===== config.mk =====
export PLATFORM = asap7
export DESIGN_NAME = ram_port_arbiter
export DESIGN_NICKNAME = d
export VERILOG_FILES = /design/src/rtl/trisc_pkg.sv /design/src/rtl/arb_wait_ctr.sv /design/src/rtl/ram_port_arbiter.sv
export SDC_FILE = /design/constraint.sdc
export NUM_CORES = 1
export LEC_CHECK = 0
export ABC_CLOCK_PERIOD_IN_PS = 450
export BUFFER_PORTS_ARGS = -buffer_cell BUFx2_ASAP7_75t_R
export CORE_UTILIZATION = 52
export CORNER = BC
export CTS_BUF_LIST = BUFx8_ASAP7_75t_R
export DETAILED_ROUTE_END_ITERATION = 10
export HOLD_SLACK_MARGIN = 6.0
export PLACE_DENSITY = 0.95
export SETUP_SLACK_MARGIN = 2.0
export SLEW_MARGIN = 20
export SYNTH_ARGS = -nofsm -noshare
export SYNTH_HDL_FRONTEND = slang
export SYNTH_SLANG_ARGS = --single-unit

===== constraint.sdc =====
# times in ps, capacitances in fF
create_clock -name SysClock -period 450 [get_ports SysClock]
set_clock_uncertainty 10 [all_clocks]
set_input_delay 90 -clock SysClock [delete_from_list [all_inputs] [get_ports SysClock]]
set_output_delay 90 -clock SysClock [all_outputs]
set_load 0.5 [all_outputs]

===== src/rtl/trisc_pkg.sv =====
// Shared types and widths for the TRISC RAM port arbiter slice.
package trisc_pkg;

  localparam int unsigned TRISC_ADDR_W = 4;
  localparam int unsigned TRISC_DATA_W = 8;

  typedef enum logic [1:0] {
    OWN_NONE = 2'b00,
    OWN_CPU  = 2'b01,
    OWN_LDR  = 2'b10
  } owner_t;

endpackage


===== src/rtl/arb_wait_ctr.sv =====
// Saturating 4-bit count of consecutive lost arbitration cycles for one requester.
module arb_wait_ctr
  import trisc_pkg::*;
#(
  parameter int unsigned MAX_WAIT = 3
) (
  input  logic clk_i,
  input  logic rst_ni,
  input  logic inc_i,
  input  logic clr_i,
  output logic wait_hit_o
);

  localparam logic [3:0] MaxWaitC = 4'(MAX_WAIT);

  logic [3:0] cnt_q, cnt_d;

  always_comb begin
    cnt_d = cnt_q;
    if (clr_i) begin
      cnt_d = 4'h0;
    end else if (inc_i && (cnt_q != 4'hF)) begin
      cnt_d = cnt_q + 4'h1;
    end
  end

  always_ff @(posedge clk_i or negedge rst_ni) begin
    if (!rst_ni) begin
      cnt_q <= 4'h0;
    end else begin
      cnt_q <= cnt_d;
    end
  end

  assign wait_hit_o = (cnt_q >= MaxWaitC);

endmodule


===== src/rtl/ram_port_arbiter.sv =====
// Cycle-by-cycle arbiter sharing the single-port program/data RAM between CPU and loader.
// Optional macro TRISC_ARB_LOCK_EN adds CpuLock for atomic CPU read-modify-write sequences.
module ram_port_arbiter
  import trisc_pkg::*;
#(
  parameter int unsigned ADDR_W   = TRISC_ADDR_W,
  parameter int unsigned DATA_W   = TRISC_DATA_W,
  parameter int unsigned MAX_WAIT = 3,
  parameter int unsigned PRIO_LDR = 0
) (
  input  logic              SysClock,
  input  logic              ResetN,
  input  logic              CpuReq,
  input  logic              CpuWe,
  input  logic [ADDR_W-1:0] CpuAddr,
  input  logic [DATA_W-1:0] CpuWdata,
`ifdef TRISC_ARB_LOCK_EN
  input  logic              CpuLock,
`endif
  output logic              CpuGnt,
  output logic              CpuRvalid,
  output logic [DATA_W-1:0] CpuRdata,
  input  logic              LdrReq,
  input  logic              LdrWe,
  input  logic [ADDR_W-1:0] LdrAddr,
  input  logic [DATA_W-1:0] LdrWdata,
  output logic              LdrGnt,
  output logic              LdrRvalid,
  output logic [DATA_W-1:0] LdrRdata,
  output logic [ADDR_W-1:0] RamAddr,
  output logic [DATA_W-1:0] RamData,
  output logic              RamWren,
  output logic              RamEn,
  input  logic [DATA_W-1:0] RamQ,
  output logic [1:0]        Owner
);

  owner_t            owner_q, owner_d;
  logic              cpu_rv_q, ldr_rv_q;
  logic [ADDR_W-1:0] addr_q;
  logic [DATA_W-1:0] data_q;

  logic cpu_hit, ldr_hit, lock_hold;
  logic cpu_win, ldr_win;
  logic cpu_gnt, ldr_gnt;

  arb_wait_ctr #(
    .MAX_WAIT (MAX_WAIT)
  ) u_cpu_wait (
    .clk_i      (SysClock),
    .rst_ni     (ResetN),
    .inc_i      (CpuReq & ~cpu_gnt),
    .clr_i      (~CpuReq | cpu_gnt),
    .wait_hit_o (cpu_hit)
  );

  arb_wait_ctr #(
    .MAX_WAIT (MAX_WAIT)
  ) u_ldr_wait (
    .clk_i      (SysClock),
    .rst_ni     (ResetN),
    .inc_i      (LdrReq & ~ldr_gnt),
    .clr_i      (~LdrReq | ldr_gnt),
    .wait_hit_o (ldr_hit)
  );

`ifdef TRISC_ARB_LOCK_EN
  // Lock only bites while the CPU still owns the port and keeps requesting.
  assign lock_hold = (owner_q == OWN_CPU) & CpuLock & CpuReq;
`else
  assign lock_hold = 1'b0;
`endif

  always_comb begin
    cpu_win = 1'b0;
    ldr_win = 1'b0;
    if (CpuReq && LdrReq) begin
      if (lock_hold) begin
        cpu_win = 1'b1;
      end else if (ldr_hit) begin
        ldr_win = 1'b1;
      end else if (cpu_hit) begin
        cpu_win = 1'b1;
      end else if (PRIO_LDR != 0) begin
        ldr_win = 1'b1;
      end else begin
        cpu_win = 1'b1;
      end
    end else begin
      cpu_win = CpuReq;
      ldr_win = LdrReq;
    end
  end

  // Grants are masked during reset so no RAM access can slip through.
  assign cpu_gnt = cpu_win & ResetN;
  assign ldr_gnt = ldr_win & ResetN;

  always_comb begin
    owner_d = OWN_NONE;
    if (cpu_gnt) begin
      owner_d = OWN_CPU;
    end else if (ldr_gnt) begin
      owner_d = OWN_LDR;
    end
  end

  always_ff @(posedge SysClock or negedge ResetN) begin
    if (!ResetN) begin
      owner_q  <= OWN_NONE;
      cpu_rv_q <= 1'b0;
      ldr_rv_q <= 1'b0;
      addr_q   <= '0;
      data_q   <= '0;
    end else begin
      owner_q  <= owner_d;
      cpu_rv_q <= cpu_gnt & ~CpuWe;
      ldr_rv_q <= ldr_gnt & ~LdrWe;
      if (cpu_gnt) begin
        addr_q <= CpuAddr;
        data_q <= CpuWdata;
      end else if (ldr_gnt) begin
        addr_q <= LdrAddr;
        data_q <= LdrWdata;
      end
    end
  end

  always_comb begin
    RamEn   = cpu_gnt | ldr_gnt;
    RamWren = (cpu_gnt & CpuWe) | (ldr_gnt & LdrWe);
    RamAddr = addr_q;
    RamData = data_q;
    if (cpu_gnt) begin
      RamAddr = CpuAddr;
      RamData = CpuWdata;
    end else if (ldr_gnt) begin
      RamAddr = LdrAddr;
      RamData = LdrWdata;
    end
  end

  assign CpuGnt    = cpu_gnt;
  assign LdrGnt    = ldr_gnt;
  assign CpuRvalid = cpu_rv_q;
  assign LdrRvalid = ldr_rv_q;
  assign CpuRdata  = RamQ;
  assign LdrRdata  = RamQ;
  assign Owner     = owner_q;

  a_one_grant : assert property (@(posedge SysClock) disable iff (!ResetN) !(CpuGnt && LdrGnt));

endmodule


# [Word level (Yosys, flattened, before mapping)]
# Index checks and enable logic that the tools add are counted.
[classes] n_addsub=1 div_mod_pow=0 n_mux=12 eq_ne=1 shift=0 order_cmp=1 n_mul=0 n_bitwise=14 n_reduce_logical=3
[ops] operator="$mux 4" count=4
[ops] operator="$mux 8" count=2
[ops] operator="$and 1x1->1" count=7
[ops] operator="$add 4x1->4 const B" count=1
[ops] operator="$ge 4x2->1 const B" count=1
[ops] operator="$mux 1" count=4
[ops] operator="$mux 2" count=2
[ops] operator="$ne 4x4->1 const B" count=1
[ops] operator="$not 1->1" count=4
[ops] operator="$or 1x1->1" count=3
[ops] operator="$logic_and 1x1->1" count=2
[ops] operator="$reduce_bool 2->1" count=1
[word_totals] latchBits=0 regBits=20 out_inout_bits=36 mem_bits_ro=0 in_bits=38 ramBits=0 word_cells=38 n_memories=0

# [Depth between registers and ports, before layout]
# Gate-level depths: netlist of run 1.
[depth] ltp_word=9 ltp_mapped=5 depth_no_buf=4

# [By module]
# From an unflattened synthesis of run 1, not the netlist that was laid out.
[unflattened] hier_cells=158 area_unflattened_um2=19.391
[by_module_without_submodules] mod="ram_port_arbiter" cells_each=135 n_inst=1 seq_area_each_um2=6.065 area_each_um2=16.184
[by_module_without_submodules] mod="arb_wait_ctr" cells_each=23 n_inst=1 seq_area_each_um2=1.516 area_each_um2=3.208

# [Least setup slack after synthesis of run 1]
# OpenSTA, ideal clock, no wires.
[synth_path] path_type="input to output" start="input port ResetN" end="output port RamAddr[0]" arrival_ps=193.1 path_stages=5 required_time_ps=350.0 path_slack_ps=156.9 path_cell_list="BUFx3 > AND2x2 > BUFx3 > OA211x2 > OR4x1"
[synth_via] elab_chain_cells=3 word_cells_on_any_way=4 classes_between="mux: 2; bitwise: 2"
[synth_lines] item="start, declared" line_no="ram_port_arbiter.sv:12" text="input logic ResetN,"
[synth_lines] item="$and 1x1->1" line_no="ram_port_arbiter.sv:97" text="assign ldr_gnt = ldr_win & ResetN;"
[synth_lines] item="$mux 4"
[synth_lines] item="$mux 4 (*)"
[synth_lines] item="end, declared" line_no="ram_port_arbiter.sv:30" text="output logic [ADDR_W-1:0] RamAddr,"
# Mark *: on every way between the ends. The rest lies on a longest branch, timed or not.

# [Worst setup path in the final report of run 1]
[layout_path] start="input port ResetN" end="output port RamData[1]"
[layout_via] elab_chain_cells=3 word_cells_on_any_way=4 classes_between="mux: 2; bitwise: 2"
[layout_lines] item="$and 1x1->1" line_no="ram_port_arbiter.sv:97"
[layout_lines] item="$mux 8"
[layout_lines] item="$mux 8 (*)"
[layout_lines] item="end, declared" line_no="ram_port_arbiter.sv:31" text="output logic [DATA_W-1:0] RamData,"
# Marked as above.

==> results of run 1 <==
worst reg2reg max path: stages (launching register included):
cell and delay [ps]:
DFFASRHQNx1 57, OA211x2 43, AO21x1 31, AND4x1 27
synth_stat cells:
master / instances
OA211x2: 23
BUFx2: 21
DFFASRHQNx1: 20
INVx1: 20
NOR2x1: 16
AO32x1: 10
OR4x1: 10
BUFx3: 5
OR3x1: 4
OAI21x1: 3
AND3x1: 2
AO21x1: 2
AOI22x1: 2
NAND2x1: 2
AND2x2: 1
AND2x4: 1
AND4x1: 1
AO22x1: 1
AOI211x1: 1
BUFx6f: 1
INVx2: 1
OA21x2: 1
TIEHIx1: 1
where the power goes:
group / internal [mW] / switching, mW
sequential: 0.0614 / 0.00630
clock: 0.0402 / 0.0222
combinational: 0.0255 / 0.0236
cells in the final DEF (no fill, tap or decap):
master / count
INVx1: 20
TIEHIx1: 20
AO21x1: 2
OA21x2: 1
OR3x1: 4
BUFx2: 49
OAI21x1: 3
AOI211x1: 1
AO22x1: 1
AND2x2: 1
NOR2x1: 16
INVx2: 1
AO32x1: 10
NAND2x1: 2
OR4x1: 10
BUFx3: 1
BUFx8: 4
OA211x2: 23
AND3x1: 2
AND2x4: 1
DFFASRHQNx1: 20
AOI22x1: 2
AND4x1: 1
metal layers:
layer	routed length, um	global-route usage (%)	vias up	share of wire, %
M2	134	16.6	813	34
M1	-	-	587	-
M4	55	3.40	45	14
M6	0	0.299	0	0
M3	185	13.8	136	46
M7	0	0	-	0
M5	22	3.30	11	5.5
worst paths after layout:
kind / endpoint / start
max in group asynchronous: data_q[3] / ResetN
min in group asynchronous: data_q[5] / ResetN
max reg2reg: u_ldr_wait.cnt_q[1] / u_ldr_wait.cnt_q[1]
min: u_ldr_wait.cnt_q[3] / u_ldr_wait.cnt_q[3]
max: RamData[1] / ResetN
min reg2reg: u_ldr_wait.cnt_q[3] / u_ldr_wait.cnt_q[3]
layout make-up:
type	count	area, um^2
clock buffer	4	0.700
fill	191	12.4
inverter	21	0.933
multi-input combinational	80	8.53
sequential	20	7.58
tap	44	1.28
tie	20	0.875
timing repair buffer	50	3.66
registers in the layout (all words and copies together), names as in the netlist:
name              count
CpuRvalid             1
LdrRvalid             1
addr_q                4
u_ldr_wait.cnt_q      4
data_q                8
Owner                 2
metrics by stage:
step	cells	setup slack (ps)	cell area, um^2
3_5_place_dp	235	114	22.9
3_3_place_gp	235	117	22.9
5_1_grt	239	108	23.6
2_1_floorplan	168	157	20.0
4_1_cts	239	114	23.6
6_report	239	113	23.6
kinds of logic after synthesis:
| group | count (synthesis) | synth area share (%) |
|---|---|---|
| other | 1 | 0.228 |
| DFF | 20 | 39.5 |
| and+or+nand+nor | 37 | 18.0 |
| buffers and inverters | 48 | 15.9 |
| AOI/OAI and AO/OA | 43 | 26.4 |
==> summary.txt, run 1 <==
Top-area cell type share of the netlist area - 39.5%
Slew Limit Headroom - 79.3%
Drt first pass iters - 4
CP max FO - 19
Cell variety after synth - 23
Largest area contributor in the netlist - DFFASRHQNx1
# resized after CTS - 0
Final Slew Violations - 0
H-tree levels - 1
CP Buf/Inv Count - 2
Setup violations, final - 0
Gpl congestion - 0.516
Register area share after synthesis - 39.5%
Overall Global Routing Usage - 7.54%
Critical path, cell by cell - BUFx2 -> AND2x2 -> OA211x2 -> OR4x1 -> BUFx2
Core region area - 35.9 um^2
# diodes - 0
Pwr Density - 7600 nW/um^2
# hold bufs at CTS - 0
Critical Path RT - 350 ps
Yosys warnings - 1
Root Driver - BUFx8
Hold path cells - 1
FF+latch count, synth - 20
Grt ovf - 0
Clk pin slew, worst setup/hold paths - 12 ps
Detail Route Antenna Nets - 0
Share of cells above drive strength 1 - 41.5%
Fin. Hold Viols - 0
I/O Pins - 74
Min Clock Period, post-route - 337 ps
Max capacitance violation total - 0
Routed vias/inst - 6.66
Leakage - 11.7 nW
Area growth syn-to-layout - 22.7%
Status - complete, no violations
Final worst-path cycle share - 74.8%
Top delay family on crit path - simple AND/OR/NAND/NOR gates
# DRC - 0
Max incr delay on CP - 36 ps
Max Root-Sink Buffers - 2
Setup crit end kind - output pin
Starting Density - 53.5%
CTS buffer count - 3
Clk sinks - 20
CP Launch Type - primary input
Hold crit path type - reg -> reg
Top post-synthesis cells by area - DFFASRHQNx1, OA211x2, BUFx2
First-pass GRT wire length - 638 um
Hold Slack - 41.8 ps
CTS tree - done
WP depth - 5
FF-to-FF path depth - 3
Hpwl dp - 299 um
RSZ-0062 raised after global routing - false
Syn_area_per_cell - 0.129 um^2
Max Freq - 2.97 GHz
Data arrival time of the worst path - 237 ps
Post-CTS Setup Bufs - 0
Post-synthesis cell count - 149
Clock Latency Late Sink - 34 ps
Rows - 22
Vias in the first global route - 1,433
Final WL - 398 um
Cell Area, Synth - 19.2 um^2
Vias - 1,592
Routed WL per cell - 1.67 um
Largest net degree at the start of global routing - 23
Die Area - 65.2 um^2
Die width - 8.08 um
Worst path most repeated cell - BUFx2
Reg2reg setup slack - 269 ps
Port bufs - 49
Initial detailed-routing violation count - 48
Layout Utilization - 65.6%
Final Total Pwr - 0.179 mW
Setup TNS Final - 0 ps
Worst vdd ir - 2450 uV
Die Height - 8.08 um
Crit-path slowest cell - AND2x2
Setup CP Type - in -> out
Nets@finish - 234
Slew @ Worst Pin - 66.1 ps
No activity file was read; power rests on OpenSTA's default activity.
==> inputs of run 2 (changes only) <==
--- a/config.mk
+++ b/config.mk
@@ -5,14 +5,14 @@
 export SDC_FILE = /design/constraint.sdc
 export NUM_CORES = 1
 export LEC_CHECK = 0
-export ABC_CLOCK_PERIOD_IN_PS = 450
+export ABC_CLOCK_PERIOD_IN_PS = 280
 export BUFFER_PORTS_ARGS = -buffer_cell BUFx2_ASAP7_75t_R
-export CORE_UTILIZATION = 52
+export CORE_UTILIZATION = 44
 export CORNER = BC
 export CTS_BUF_LIST = BUFx8_ASAP7_75t_R
 export DETAILED_ROUTE_END_ITERATION = 10
 export HOLD_SLACK_MARGIN = 6.0
-export PLACE_DENSITY = 0.95
+export PLACE_DENSITY = 0.87
 export SETUP_SLACK_MARGIN = 2.0
 export SLEW_MARGIN = 20
 export SYNTH_ARGS = -nofsm -noshare
==> constraint.sdc (replaced) <==
# times in ps, capacitances in fF
create_clock -name SysClock -period 280 [get_ports SysClock]
set_clock_uncertainty 10 [all_clocks]
set_input_delay 56 -clock SysClock [delete_from_list [all_inputs] [get_ports SysClock]]
set_output_delay 56 -clock SysClock [all_outputs]
set_load 0.5 [all_outputs]
==> summary.txt, run 2 (synthesis results as in run 1) <==
# DRC - 0 (unchanged)
Final WL - 434 um (was 398 um)
Initial detailed-routing violation count - 24 (was 48)
# hold bufs at CTS - 0 (unchanged)
# resized after CTS - 0 (unchanged)
Data arrival time of the worst path - 206 ps (was 237 ps)
Placed cell count - 239 (was 235)
Max Root-Sink Buffers - 2 (unchanged)
Starting Density - 45.4% (was 53.5%)
CTS tree - done (unchanged)
Die width - 8.61 um (was 8.08 um)
Nets@finish - 235 (was 234)
Share of cells above drive strength 1 - 41.8% (was 41.5%)
Slew Limit Headroom - 81.2% (was 79.3%)
Clock Latency Late Sink - 34 ps (about the same)
Max incr delay on CP - 59 ps (was 36 ps)
Crit-path slowest cell - DFFASRHQNx1 (was AND2x2)
Largest net degree at the start of global routing - 28 (was 23)
Leakage - 11.7 nW (about the same)
Drt first pass iters - 2 (was 4)
I/O Pins - 74 (unchanged)
Vias in the first global route - 1,484 (was 1,433)
Hpwl dp - 327 um (was 299 um)
Setup violations, final - 0 (unchanged)
Multi-input gate area - 8.65 um^2 (was 8.53 um^2)
Clk pin slew, worst setup/hold paths - 12 ps (about the same)
Core region area - 42.3 um^2 (was 35.9 um^2)
Pwr Density - 11,700 nW/um^2 (was 7600 nW/um^2)
Fin. Hold Viols - 0 (unchanged)
Reg with most FFs - data_q (unchanged)
Register area - 7.58 um^2 (unchanged)
Grt ovf - 0 (unchanged)
Most common cell after layout, fill and taps aside - BUFx2 (unchanged)
Largest register FFs - 8 (unchanged)
Overall Global Routing Usage - 7.01% (was 7.54%)
Final Slew Violations - 0 (unchanged)
Setup CP Type - reg -> out (was in -> out)
Routed vias/inst - 6.63 (was 6.66)
Setup TNS Final - 0 ps (unchanged)
Area growth syn-to-layout - 23.7% (was 22.7%)
Regs by FF count - data_q (8), addr_q (4), u_ldr_wait.cnt_q (4) (unchanged)
Die Area - 74.1 um^2 (was 65.2 um^2)
Slew @ Worst Pin - 60.0 ps (was 66.1 ps)
Gpl congestion - 0.533 (was 0.516)
Die Height - 8.61 um (was 8.08 um)
Post-CTS Setup Bufs - 0 (unchanged)
Layout fillers - 213 (was 191)
Max capacitance violation total - 0 (unchanged)
Vias - 1,618 (was 1,592)
Non-Filler Instances - 244 (was 239)
Port bufs - 49 (unchanged)
Root Driver - BUFx8 (unchanged)
Detail Route Antenna Nets - 0 (unchanged)
Setup crit end kind - output pin (unchanged)
CP max FO - 7 (was 19)
Final worst-path cycle share - 97.1%
Worst vdd ir - 3170 uV (was 2450 uV)
CTS buffer count - 3 (unchanged)
Routed WL per cell - 1.78 um (was 1.67 um)
Min Clock Period, post-route - 272 ps
First-pass GRT wire length - 676 um (was 638 um)
Clk sinks - 20 (unchanged)
CP Launch Type - register (was primary input)
H-tree levels - 1 (unchanged)
Critical path, cell by cell - OA211x2 -> AO21x1 -> INVx2 -> AO22x1 -> BUFx2 (was BUFx2 -> AND2x2 -> OA211x2 -> OR4x1 -> BUFx2)
Status - complete, no violations (unchanged)
Most frequent cells in the layout - BUFx2, OA211x2, DFFASRHQNx1, TIEHIx1, INVx1 (unchanged)
Max Freq - 3.68 GHz
# diodes - 0 (unchanged)
Rows - 24 (was 22)
RSZ-0062 raised after global routing - false (unchanged)
Hold crit path type - in -> async (was reg -> reg)
Critical Path RT - 214 ps (was 350 ps)
-- run 2: cell types whose count changed in the layout (fill, tap and decap cells not counted), sizes merged --
cell	delta
BUF	-1
INV	+1
OA211	+1
-- run 2: layout make-up --
| cell class | count | area share (%) |
|---|---|---|
| clock buffer | 3 | 2.21 |
| clock inverter | 1 | 0.307 |
| inverter | 21 | 3.93 |
| multi-input combinational | 81 | 36.4 |
| sequential | 20 | 31.9 |
| tap | 48 | 5.89 |
| tie | 20 | 3.68 |
| timing repair buffer | 50 | 15.7 |
-- run 2: power by group --
part	switching, mW	total, mW	internal [mW]
logic	0.0387	0.0804	0.0417
clock network	0.0373	0.0878	0.0505
registers	0.0106	0.109	0.0986
-- run 2: path summary, 6_finish.rpt --
check | start | depth (start not counted) | to | slack [ps]
worst min register to register | u_ldr_wait.cnt_q[3] | 1 | u_ldr_wait.cnt_q[3] | 44
min in group SysClock | CpuWe | 2 | CpuRvalid | 18
worst max register to register | u_ldr_wait.cnt_q[1] | 3 | u_ldr_wait.cnt_q[1] | 108
max in group asynchronous | ResetN | 2 | data_q[3] | 207
worst max-delay path | u_ldr_wait.cnt_q[1] | 5 | RamWren | 8
worst min-delay path | ResetN | 1 | LdrRvalid | 11
-- run 2: through the flow --
step / instance area (um^2) / setup slack, ps / total power [mW] / hold slack (ps) / util (%)
floorplan: 20.0 / 54.9 / 0.166 / 29.1 / -
global placement: 23.0 / 28.6 / 0.189 / 40.6 / 54.4
detailed placement: 23.0 / 28.4 / 0.190 / 40.2 / 54.4
CTS: 23.6 / 2.17 / 0.277 / 10.4 / 55.8
global route: 23.8 / 3.14 / 0.286 / 10.2 / 56.1
finish: 23.8 / 8.05 / 0.277 / 10.6 / 56.1
-- run 2: critical path: cells and delay by family (launching register included) --
kind | cells | cell delay (ps)
buffers and inverters | 2 | 24
AOI/OAI and AO/OA | 3 | 87
DFF | 1 | 59
-- run 2: routing by layer --
metal / track usage, % / up-vias / routed length (um)
M3: 13.4 / 122 / 205
M6: 0.358 / 0 / 1
M5: 3.10 / 12 / 26
M7: 0 / - / 0
M2: 15.2 / 849 / 155
M4: 2.30 / 43 / 45
M1: - / 592 / -
